### src/rtl/hdb3_decode.sv
// HDB3 receive decoder: bipolar BP/BN pair to NRZ with B/V mark removal and line-code error flagging.
// Define HDB3_DEC_ERR_CNT_EN to add the saturating err_cnt output.
module hdb3_decode #(
    parameter int ZERO_RUN_MAX = 3,
    parameter int ERR_CNT_W    = 16
) (
    input  logic clk,
    input  logic rst_n,
    input  logic bit_en,
    input  logic BP,
    input  logic BN,
    output logic data_m,
    output logic data_valid,
    output logic code_err
`ifdef HDB3_DEC_ERR_CNT_EN
    ,
    output logic [ERR_CNT_W-1:0] err_cnt
`endif
);
    localparam int ZW = $clog2(ZERO_RUN_MAX + 2);
    localparam logic [ZW-1:0] ZRUN_LIMIT = ZW'(ZERO_RUN_MAX);
    localparam logic [ZW-1:0] ZRUN_SAT   = ZW'(ZERO_RUN_MAX + 1);

    logic [3:0]    sr;
    logic [2:0]    fill;
    logic          seen;
    logic          last_pol;
    logic          last_vpol;
    logic          v_seen;
    logic [ZW-1:0] zrun;

    logic illegal;
    logic mark;
    logic pol;
    logic v;
    logic run_err;
    logic vv_err;
    logic err_any;

    always_comb begin
        illegal = BP & BN;
        mark    = BP ^ BN;
        pol     = BP;
        v       = mark & seen & (pol == last_pol);
        // The zero arriving now is the (ZERO_RUN_MAX+1)th; saturation keeps longer runs from re-flagging.
        run_err = ~mark & (zrun == ZRUN_LIMIT);
        vv_err  = v & v_seen & (pol == last_vpol);
        err_any = illegal | run_err | vv_err;
    end

    always_ff @(posedge clk) begin
        if (rst_n) begin
            data_m     <= 1'b0;
            data_valid <= 1'b0;
            code_err   <= 1'b0;
            sr         <= 4'd0;
            fill       <= 3'd0;
            seen       <= 1'b0;
            last_pol   <= 1'b0;
            last_vpol  <= 1'b0;
            v_seen     <= 1'b0;
            zrun       <= '0;
        end else if (bit_en) begin
            data_m     <= sr[3];
            // A V removes itself and the B three positions back still waiting in sr[2].
            sr         <= {sr[2] & ~v, sr[1], sr[0], mark & ~v};
            data_valid <= (fill == 3'd4);
            code_err   <= err_any;
            if (fill != 3'd4) begin
                fill <= fill + 3'd1;
            end
            if (mark) begin
                seen     <= 1'b1;
                last_pol <= pol;
                zrun     <= '0;
            end else if (zrun != ZRUN_SAT) begin
                zrun <= zrun + ZW'(1);
            end
            if (v) begin
                last_vpol <= pol;
                v_seen    <= 1'b1;
            end
        end else begin
            data_valid <= 1'b0;
            code_err   <= 1'b0;
        end
    end

`ifdef HDB3_DEC_ERR_CNT_EN
    always_ff @(posedge clk) begin
        if (rst_n) begin
            err_cnt <= '0;
        end else if (bit_en && err_any && !(&err_cnt)) begin
            err_cnt <= err_cnt + ERR_CNT_W'(1);
        end
    end
`endif

endmodule

### config.mk
export PLATFORM = asap7
export DESIGN_NAME = hdb3_decode
export DESIGN_NICKNAME = d
export VERILOG_FILES = /design/src/rtl/hdb3_decode.sv
export SDC_FILE = /design/constraint.sdc
export NUM_CORES = 1
export LEC_CHECK = 0
export BUFFER_PORTS_ARGS = -buffer_cell BUFx2_ASAP7_75t_R
export CELL_PAD_IN_SITES_DETAIL_PLACEMENT = 1
export CELL_PAD_IN_SITES_GLOBAL_PLACEMENT = 2
export CORE_ASPECT_RATIO = 1.25
export CORE_UTILIZATION = 34
export CORNER = BC
export CTS_BUF_LIST = BUFx16f_ASAP7_75t_R
export CTS_CLUSTER_SIZE = 8
export DETAILED_ROUTE_END_ITERATION = 8
export PLACE_DENSITY_LB_ADDON = 0.1
export SLEW_MARGIN = 5
export SYNTH_ARGS = -nofsm -noshare
export SYNTH_HDL_FRONTEND = slang
export SYNTH_SLANG_ARGS = --single-unit
### constraint.sdc
# times in ps, capacitances in fF
create_clock -name clk -period 130 [get_ports clk]
set_input_delay 13 -clock clk [delete_from_list [all_inputs] [get_ports clk]]
set_output_delay 13 -clock clk [all_outputs]
set_load 0.5 [all_outputs]
**Yosys cells after proc, flatten, opt, wreduce, memory -nomap -nowiden**

Index checks and enable logic that the tools add are counted.

- Muxes and demuxes: 2
- Add/sub/neg operators: 2
- Equality and inequality tests: 6
- Bitwise logic cells: 14
- Reduce and logical (&&, ||, !) cells: 6

Operators by type and width:

| operator | number |
|---|---|
| bitwise AND 1 bit | 8 |
| AND reduction 2 bit | 4 |
| adder 3 x 1 -> 3 bit (second input constant) | 2 |
| two-way mux 3 bit | 2 |
| inequality test 3 bit (second input constant) | 2 |
| == test 3 x 2 -> 1 bit (second input constant) | 1 |
| == test 3 bit (second input constant) | 1 |
| inverter 1 bit | 3 |
| == test 1 bit | 2 |
| OR 1 bit | 2 |
| nonzero test 2 bit | 1 |
| OR reduction 2 bit | 1 |
| bitwise XOR 1 bit | 1 |

- Output and inout bits: 3
- Register bits: 17
- Word-level logic and storage cells: 40

**Longest topological paths before layout**

Gate-level depths: netlist of run 1.

- Word-level depth: 6
- Depth in mapped cells: 4
- Mapped depth without buffers: 4

**Worst setup path after synthesis of run 1**

No wires, ideal clock.

- Path kind: register to register
- Start point: register last_pol
- End point: register code_err
- Setup time: 15.2 ps
- Setup slack: 2.3 ps
- Data required time: 114.8 ps
- Stages on the path, launching flop included: 5
- Arrival time: 112.5 ps
- Clock period less this slack: 127.7 ps
- Path buffers: 0
- Path through: DFFHQNx1 INVx1 OR4x1 AOI211x1 OA211x2

- Cells in the longest elaborated chain, start to end: 5

RTL lines:

| what | line | source |
|---|---|---|
| start, declared | 27 | `logic last_pol;` |
| start signal, assigned | 74 | `last_pol <= pol;` |
| == test 1 bit | 44 | `v = mark & seen & (pol == last_pol);` |
| bitwise AND 1 bit | 44 |  |
| bitwise AND 1 bit (2 in a row) | 47 | `vv_err = v & v_seen & (pol == last_vpol);` |
| OR 1 bit | 48 | `err_any = illegal \| run_err \| vv_err;` |
| end signal, assigned | 68 | `code_err <= err_any;` |
| end, declared | 14 | `output logic code_err` |

Every way passes these cells.
A chain may end at the register's enable or synchronous reset.

**Final worst setup path of run 1**

Ends and elaborated chain as after synthesis.

==> qor.yml, run 1 <==
sta:
  layout_setup_ws_ps: 1.98
  final.min_clock_period_ps: 128
  rsz0062_at_grt: "true"
  clock_skew_ps: 1.46
  hold_viol_final: 0
  setup_violations: 0
  finalMaxSlewViolations: 0
  worstMarginPinSlew_ps: 39.9
  fin_crit_sh_pct: 98.5
  finalSetupTns_ps: 0
  fmax_mhz: 7810
  slew_headroom_pct: 87.5
placed_design:
  gp_congestion: 0.486
  dpl.hpwl_um: 147
  place_area_um2: 13.7
  io_buffers: 7
  place_ws_ps: -1.65
  dp.cells: 145
drt:
  routedLengthm2_um: 80
  route.m3.wl_um: 98
  wl_m4_um: 9
  totalWireLength_um: 193
  wl_per_cell_um: 1.29
  dr.pass1.iters: 2
  vias: 781
  drt_iter0_drc: 13
  route.detailed.vias_per_inst: 5.21
  drcViolationCount: 0
  ant_nets: 0
layout:
  ff_latch_area_um2: 4.96
  num-fill-cells: 207
  fin_area_um2: 14.8
  area_growth_pct: 28.2
  layout.nets: 110
  final_cell_mix: "DFFHQNx1, INVx1, NOR2x1, OA211x2, BUFx2"
  diodes: 0
  layout.cells.most_common: "DFFHQNx1"
  fin_cells: 150
  drive_gt1_share_pct: 37.5
  multi_input_area_um2: 5.69
logic_synthesis:
  synthesis.nets: 94
  yosysSeqAreaShare_pct: 42.9
  syn_area_um2: 11.6
  synth_cells: 89
  syn_area_per_cell_um2: 0.130
  yosys_warnings: 1
  yosysUniqueCellTypes: 25
  synth_seq_cells: 17
setup_path:
  worstSetupEndpoint: "code_err$_SDFF_PP0_"
  worstPathMaxFanout: 4
  r2r_slack_ps: 2
  required_ps: 148
  path_class: "reg -> reg"
  worstReg2RegEnd: "code_err$_SDFF_PP0_"
  crit_family: "flip-flops"
  cp-end-kind: "flop"
  cp.depth: 4
  crit_start: "last_pol$_SDFFE_PP0P_"
  reg2reg_from: "last_pol$_SDFFE_PP0P_"
  start_kind: "flop"
  cp_num_buf_inv: 1
  crit_slowest_cell: "DFFHQNx1"
  path_cells: "INVx1, OR4x1, AOI211x1, OA211x2"
  r2r_cells: 4
  cp.arrival_ps: 146
  max_stage_delay_ps: 45
clock_tree:
  numCtsBuffers: 3
  cts_buffer_depth: 2
  cts-root-buf: "BUFx16f"
  cts_sinks: 17
  ctsResizeCount: 0
  htreeDepth: 1
  cts_tree: "built"
  postCtsSetupBuffers: 0
  clkLatencyLatePin_ps: 28
  clk_pin_slew_ps: 8
pwr:
  ir_worst_vdd_uv: 19000
  powerDensity_nw_per_um2: 39000
  power.leakage_nw: 8.83
die:
  coreArea_um2: 32.2
  io_pins: 8
  die_y_um: 8.52
  rows: 23
  die_w_um: 7.22
  start_util_pct: 35.9
  die-area_um2: 61.5
hold_path:
  hold_class: "in -> reg"
  worstHoldPathCells: 3
grt:
  grt_use_total_pct: 4.55
  grt_max_degree: 12
  grt_first_pass_wirelength_um: 343
  overflow: 0
  grt_pass1_vias: 822
status:
  outcome: "finished, final reports clean"
run:
  drv_cap: 0
## repair_timing
| action | CTS | global route |
|---|---|---|
| hold buffers | 1 | 0 |
| setup endpoints to repair | 0 | 1 |
| endpoints found under the hold margin | 2 | 0 |
## how the worst min path moves through the flow
stage,slack [ps],from,endpoint
after global routing,6,rst_n,v_seen$_SDFFE_PP0P_
after global placement,24,rst_n,seen$_SDFFE_PP0P_
after CTS,6,rst_n,seen$_SDFFE_PP0P_
after floorplan,8,rst_n,seen$_SDFFE_PP0P_
after detailed placement,24,rst_n,seen$_SDFFE_PP0P_
final,5,rst_n,seen$_SDFFE_PP0P_
## power breakdown
part | switching [mW] | internal (mW)
sequential | 0.00796 | 0.211
clock | 0.0823 | 0.212
combinational | 0.0308 | 0.0331
total | 0.121 | 0.457
## cell usage after synthesis
| cell | number | area (µm²) |
|---|---|---|
| AO22x1 | 1 | 0.131 |
| OR3x1 | 1 | 0.0875 |
| NAND2x2 | 1 | 0.146 |
| OA211x2 | 8 | 0.933 |
| OAI21x1 | 1 | 0.117 |
| OR4x1 | 2 | 0.204 |
| AOI21x1 | 2 | 0.233 |
| INVx1 | 14 | 0.612 |
| AND2x2 | 3 | 0.262 |
| OR3x2 | 1 | 0.102 |
| AO21x2 | 1 | 0.102 |
| AND4x1 | 2 | 0.204 |
| OA21x2 | 5 | 0.510 |
| XOR2x1 | 1 | 0.175 |
| NAND2x1 | 4 | 0.350 |
| BUFx3 | 2 | 0.175 |
| XNOR2x2 | 2 | 0.321 |
| AO21x1 | 5 | 0.437 |
| NOR2x1 | 8 | 0.700 |
| INVx2 | 1 | 0.0583 |
| AND5x1 | 2 | 0.233 |
| DFFHQNx1 | 17 | 4.96 |
| AOI211x1 | 1 | 0.175 |
| BUFx2 | 1 | 0.0729 |
| AND3x1 | 3 | 0.262 |
## final cells by class
type,instances,share of cell area [%]
multi-input cells,54,38.3
flip-flops and latches,17,33.4
clock buffers,3,6.49
well taps,46,9.05
clock inverters,1,0.295
inverters,15,4.52
repair buffers,14,7.87
## flip-flops by register name, summed over array words and instances, names as in the netlist
| signal | count |
|---|---|
| last_pol | 1 |
| fill | 3 |
| v_seen | 1 |
| data_m | 1 |
| seen | 1 |
| last_vpol | 1 |
| zrun | 3 |
| code_err | 1 |
| data_valid | 1 |
| sr | 4 |
## worst reg2reg max path, delay by kind of cell, from the launching register on
family	cells	stage delay [ps]
DFF	1	45
buffers and inverters	1	14
and+or+nand+nor	1	28
AOI/OAI and AO/OA	2	32
## metal layers
metal	part of all wire, %	track usage, %	vias to the layer above
M1	-	-	329
M2	41	9.58	422
M3	51	8.89	22
M4	4.7	1.74	8
M5	2.6	2.06	0
M6	0	0	0
M7	0	0	-
## logic make-up after synthesis
group | synth area share (%)
xor gates and xnor gates | 4.29
buffers and inverters | 7.94
and+or+nand+nor | 22.1
AOI/OAI and AO/OA | 22.8
DFF | 42.9
## per-stage QoR
| stage | utilization [%] | hold WS [ps] | power (mW) |
|---|---|---|---|
| 2_1_floorplan | - | 7.73 | 0.269 |
| 3_3_place_gp | 42.7 | 24.0 | 0.287 |
| 3_5_place_dp | 42.7 | 24.5 | 0.287 |
| 4_1_cts | 46.1 | 5.92 | 0.581 |
| 5_1_grt | 46.1 | 6.03 | 0.591 |
| 6_report | 46.1 | 5.21 | 0.578 |
(Power assumes the default switching activity.)
==> inputs of run 2 (changes only) <==
--- a/config.mk
+++ b/config.mk
@@ -9,6 +9,7 @@
 export CELL_PAD_IN_SITES_DETAIL_PLACEMENT = 1
 export CELL_PAD_IN_SITES_GLOBAL_PLACEMENT = 2
 export CORE_ASPECT_RATIO = 1.25
+export CORE_MARGIN = 1.5
 export CORE_UTILIZATION = 34
 export CORNER = BC
 export CTS_BUF_LIST = BUFx16f_ASAP7_75t_R
==> run 2 against run 1 <==
Against the previous run:
- critical path type unchanged
- first-iteration DRC count increased by 23%
- largest cell class unchanged
- wire length rose by 0.52%
- die area increased by 27%
==> qor.yml, run 2 (synthesis gave the netlist of run 1 again) <==
placed_design:
  place_area_um2: 13.8
  dpl.hpwl_um: 151
  place_ws_ps: -1.29
  io_buffers: 7
  gp_congestion: 0.492
setup_path:
  cp-end-kind: "flop"
  start_kind: "flop"
  worstReg2RegEnd: "code_err$_SDFF_PP0_"
  reg2reg_from: "last_pol$_SDFFE_PP0P_"
  cp.arrival_ps: 145
  r2r_slack_ps: 4
  path_class: "reg -> reg"
  r2r_cells: 4
  required_ps: 149
  worstSetupEndpoint: "code_err$_SDFF_PP0_"
  worstPathMaxFanout: 4
  crit_start: "last_pol$_SDFFE_PP0P_"
hold_path:
  hold_class: "in -> reg"
  hp-start: "rst_n"
drt:
  dr.pass1.iters: 4
  ant_nets: 0
  route.m3.wl_um: 100
  totalWireLength_um: 194
  drcViolationCount: 0
  vias: 783
  drt_iter0_drc: 16
  wl_per_cell_um: 1.28
  wl_m4_um: 11
  route.detailed.vias_per_inst: 5.15
  routedLengthm2_um: 75
grt:
  grt_use_total_pct: 3.41
  grt_max_degree: 15
  overflow: 0
  grt_pass1_vias: 822
  grt_first_pass_wirelength_um: 344
sta:
  finalMaxSlewViolations: 0
  finalSetupTns_ps: 0
  fin_crit_sh_pct: 96.9
  clock_skew_ps: 0.953
  rsz0062_at_grt: "false"
  fmax_mhz: 7940
  hold_viol_final: 0
  slew_headroom_pct: 87.6
  setup_violations: 0
  final.min_clock_period_ps: 126
  worstMarginPinSlew_ps: 39.7
  layout_setup_ws_ps: 4.05
layout:
  area_growth_pct: 29.8
  top_register: "sr"
  top_regs: "sr (4), fill (3), zrun (3)"
  num-fill-cells: 214
  fin_area_um2: 15.0
  layout.nets: 112
  largest_register_ff_count: 4
  drive_gt1_share_pct: 38.7
  layout.cells.most_common: "DFFHQNx1"
  diodes: 0
  final_cell_mix: "DFFHQNx1, INVx1, NOR2x1, OA211x2, BUFx2"
clock_tree:
  cts_sinks: 17
  clkLatencyLatePin_ps: 28
  cts_tree: "built"
  cts_buffer_depth: 2
  htreeDepth: 1
  cts-root-buf: "BUFx16f"
  clk_pin_slew_ps: 8
  numCtsBuffers: 3
  ctsResizeCount: 0
status:
  outcome: "finished, final reports clean"
pwr:
  ir_worst_vdd_uv: 17500
  total_power_mw: 0.579
  powerDensity_nw_per_um2: 38600
  power.leakage_nw: 8.95
die:
  coreArea_um2: 32.2
  rows: 23
  die_w_um: 8.22
  io_pins: 8
  die_y_um: 9.52
  die-area_um2: 78.2
  start_util_pct: 35.9
run:
  drv_cap: 0
-- run 2: changes by cell type in the layout (fill, tap and decap cells not counted), sizes merged --
cell	before	now
BUF	17	19
-- run 2: critical path, cell delays in order (launching register included) --
cell and delay, ps:
DFFHQNx1 44, INVx1 14, OR4x1 26, AOI211x1 10, OA211x2 22
-- run 2: layer usage --
layer / GRT usage (%) / share of wire, %
M7: 0 / 0
M6: 0 / 0
M5: 1.55 / 3.1
M4: 1.26 / 5.7
M3: 7.11 / 52
M2: 6.66 / 39
-- run 2: how the worst min path moves through the flow --
| stage | cells after the start | endpoint | slack, ps |
|---|---|---|---|
| CTS | 3 | seen$_SDFFE_PP0P_ | 6 |
| finish | 3 | v_seen$_SDFFE_PP0P_ | 6 |
| global route | 3 | v_seen$_SDFFE_PP0P_ | 7 |
| detailed placement | 2 | seen$_SDFFE_PP0P_ | 24 |
| floorplan | 1 | seen$_SDFFE_PP0P_ | 8 |
| global placement | 2 | v_seen$_SDFFE_PP0P_ | 24 |
-- run 2: power breakdown --
part	total [mW]	switching [mW]	internal [mW]
registers	0.219	0.00785	0.211
logic	0.0658	0.0311	0.0347
clock network	0.294	0.0817	0.212
total	0.579	0.121	0.458
-- run 2: cell type report --
class	instances	area (µm²)	share of cell area, %
clock buffer	3	0.962	6.41
tap	46	1.34	8.94
sequential	17	4.96	33.0
timing repair buffer	16	1.34	8.94
clock inverter	1	0.0437	0.292
inverter	15	0.671	4.47
multi-input combinational	54	5.69	37.9
-- run 2: timing repair --
item,in CTS,in global routing
endpoints found under the setup margin,0,1
endpoints found under the hold margin,2,0
hold buffers,1,0
setup buffers,0,1
-- run 2: metrics by stage --
step	cells	hold WS (ps)	utilization [%]
final	152	5.71	46.6
after global routing	152	6.90	46.6
after CTS	151	5.78	46.3
after detailed placement	146	24.5	43.0
after global placement	146	24.3	43.0
after floorplan	89	7.73	-
==> inputs of run 3 (changes only) <==
--- a/config.mk
+++ b/config.mk
@@ -12,7 +12,6 @@
 export CORE_MARGIN = 1.5
 export CORE_UTILIZATION = 34
 export CORNER = BC
-export CTS_BUF_LIST = BUFx16f_ASAP7_75t_R
 export CTS_CLUSTER_SIZE = 8
 export DETAILED_ROUTE_END_ITERATION = 8
 export PLACE_DENSITY_LB_ADDON = 0.1
==> run 3 against run 2 <==
Against the previous run:
- via count decreased by 0.51%
- die area is the same
- design area is 4.3% lower
- global-route usage about the same
- clock power shrank 65%
- largest cell class unchanged
- sequential share of layout area grew 1.5 points
- fmax grew 0.47%
==> qor.yml, run 3 (synthesis gave the netlist of run 1 again) <==
status:
  outcome: "finished, final reports clean"
setup_path:
  crit_family: "flip-flops"
  crit_slowest_cell: "DFFHQNx1"
  cp_num_buf_inv: 1
  cp.arrival_ps: 154
  reg2reg_from: "last_pol$_SDFFE_PP0P_"
  max_stage_delay_ps: 48
  worstPathMaxFanout: 4
  worstReg2RegEnd: "code_err$_SDFF_PP0_"
  path_cells: "INVx1, OR4x1, AOI211x1, OA211x2"
  path_class: "reg -> reg"
  r2r_slack_ps: 5
  required_ps: 158
  r2r_cells: 4
  cp-end-kind: "flop"
  start_kind: "flop"
layout:
  drive_gt1_share_pct: 40.2
  diodes: 0
  top_regs: "sr (4), fill (3), zrun (3)"
  finish.utilization_pct: 44.6
  top_register: "sr"
  layout.nets: 113
  final_cell_mix: "DFFHQNx1, INVx1, BUFx2"
  area_growth_pct: 24.2
  fin_cells: 153
  largest_register_ff_count: 4
  layout.cells.most_common: "DFFHQNx1"
sta:
  hold_viol_final: 0
  whs_ps: 8.89
  worstMarginPinSlew_ps: 40.7
  fin_crit_sh_pct: 96.4
  rsz0062_at_grt: "false"
  finalMaxSlewViolations: 0
  layout_setup_ws_ps: 4.64
  final.min_clock_period_ps: 125
  setup_violations: 0
  fmax_mhz: 7980
  clock_skew_ps: 1.99
  slew_headroom_pct: 87.3
placed_design:
  dp.cells: 146
  place_ws_ps: -1.29
  gp_congestion: 0.492
  dpl.hpwl_um: 151
  io_buffers: 7
run:
  drv_cap: 0
clock_tree:
  cts-root-buf: "BUFx2"
  numCtsBuffers: 3
  cts_tree: "built"
  htreeDepth: 1
  cts_buffer_depth: 2
  clkLatencyLatePin_ps: 32
  cts_sinks: 17
  clk_pin_slew_ps: 23
hold_path:
  worstHoldPathCells: 4
  hold_class: "in -> reg"
  hp-start: "BP"
  whs_endpoint: "seen$_SDFFE_PP0P_"
grt:
  overflow: 0
  grt_pass1_vias: 819
  grt_max_degree: 15
  grt_first_pass_wirelength_um: 348
  grt_use_total_pct: 3.46
drt:
  vias: 779
  ant_nets: 0
  route.m3.wl_um: 100
  routedLengthm2_um: 75
  wl_m4_um: 12
  drt_iter0_drc: 20
  wl_per_cell_um: 1.27
  route.detailed.vias_per_inst: 5.09
  drcViolationCount: 0
  totalWireLength_um: 194
  dr.pass1.iters: 2
die:
  io_pins: 8
  die-area_um2: 78.2
  start_util_pct: 35.9
  die_w_um: 8.22
  coreArea_um2: 32.2
  die_y_um: 9.52
  rows: 23
pwr:
  power.leakage_nw: 8.17
  total_power_mw: 0.385
  ir_worst_vdd_uv: 9360
  powerDensity_nw_per_um2: 26800
-- run 3: changes by cell type in the layout (fill, tap and decap cells not counted) --
| cell | change |
|---|---|
| BUFx16f | -3 |
| BUFx2 | +5 |
| INVx1 | -1 |
-- run 3: final cells by class --
class | instances | area [µm²]
tap | 46 | 1.34
clock buffer | 4 | 0.292
sequential | 17 | 4.96
fill | 219 | 17.8
timing repair buffer | 17 | 1.41
multi-input combinational | 54 | 5.69
inverter | 15 | 0.671
-- run 3: per-layer routing --
layer  up-vias  GRT usage (%)  part of all wire (%)
M2         415           6.80                    39
M5           0           1.55                   2.6
M1         335              -                     -
M3          21           7.19                    52
M6           0              0                     0
M4           8           1.26                   6.2
M7           -              0                     0
-- run 3: how the worst max path moves through the flow --
stage                                startpoint  cells after the start  slack [ps]             endpoint
after floorplan           last_pol$_SDFFE_PP0P_                      4           2  code_err$_SDFF_PP0_
after global placement    last_pol$_SDFFE_PP0P_                      4         0.6  code_err$_SDFF_PP0_
after detailed placement  last_pol$_SDFFE_PP0P_                      4          -1  code_err$_SDFF_PP0_
after CTS                 last_pol$_SDFFE_PP0P_                      4           3  code_err$_SDFF_PP0_
after global routing      last_pol$_SDFFE_PP0P_                      4         0.4  code_err$_SDFF_PP0_
final                     last_pol$_SDFFE_PP0P_                      4           5  code_err$_SDFF_PP0_
-- run 3: through the flow --
step / area [µm²] / TNS, ps
after floorplan: 11.6 / 0
after detailed placement: 13.8 / -1.29
after CTS: 14.3 / 0
after global routing: 14.4 / 0
after global placement: 13.8 / 0
final: 14.4 / 0
-- run 3: worst min-delay path, delay by kind of cell --
kind                   cells  cell delay (ps)
AO/OA/AOI/OAI              1                7
XOR/XNOR                   1               11
buffers and inverters      1               15
AND/OR/NAND/NOR            1                9
-- run 3: power breakdown --
group / leakage [nW] / switching [mW] / internal (mW) / total, mW
sequential: 2.77 / 0.00790 / 0.208 / 0.216
clock: 0.174 / 0.0623 / 0.0412 / 0.103
combinational: 5.22 / 0.0313 / 0.0352 / 0.0665
total: 8.17 / 0.101 / 0.284 / 0.385
-- run 3: what timing repair did --
action	4_1_cts	5_1_grt
resized for setup	0	0
hold endpoints to repair	2	0
hold buffers	2	0
setup endpoints to repair	0	1
setup buffers	0	1
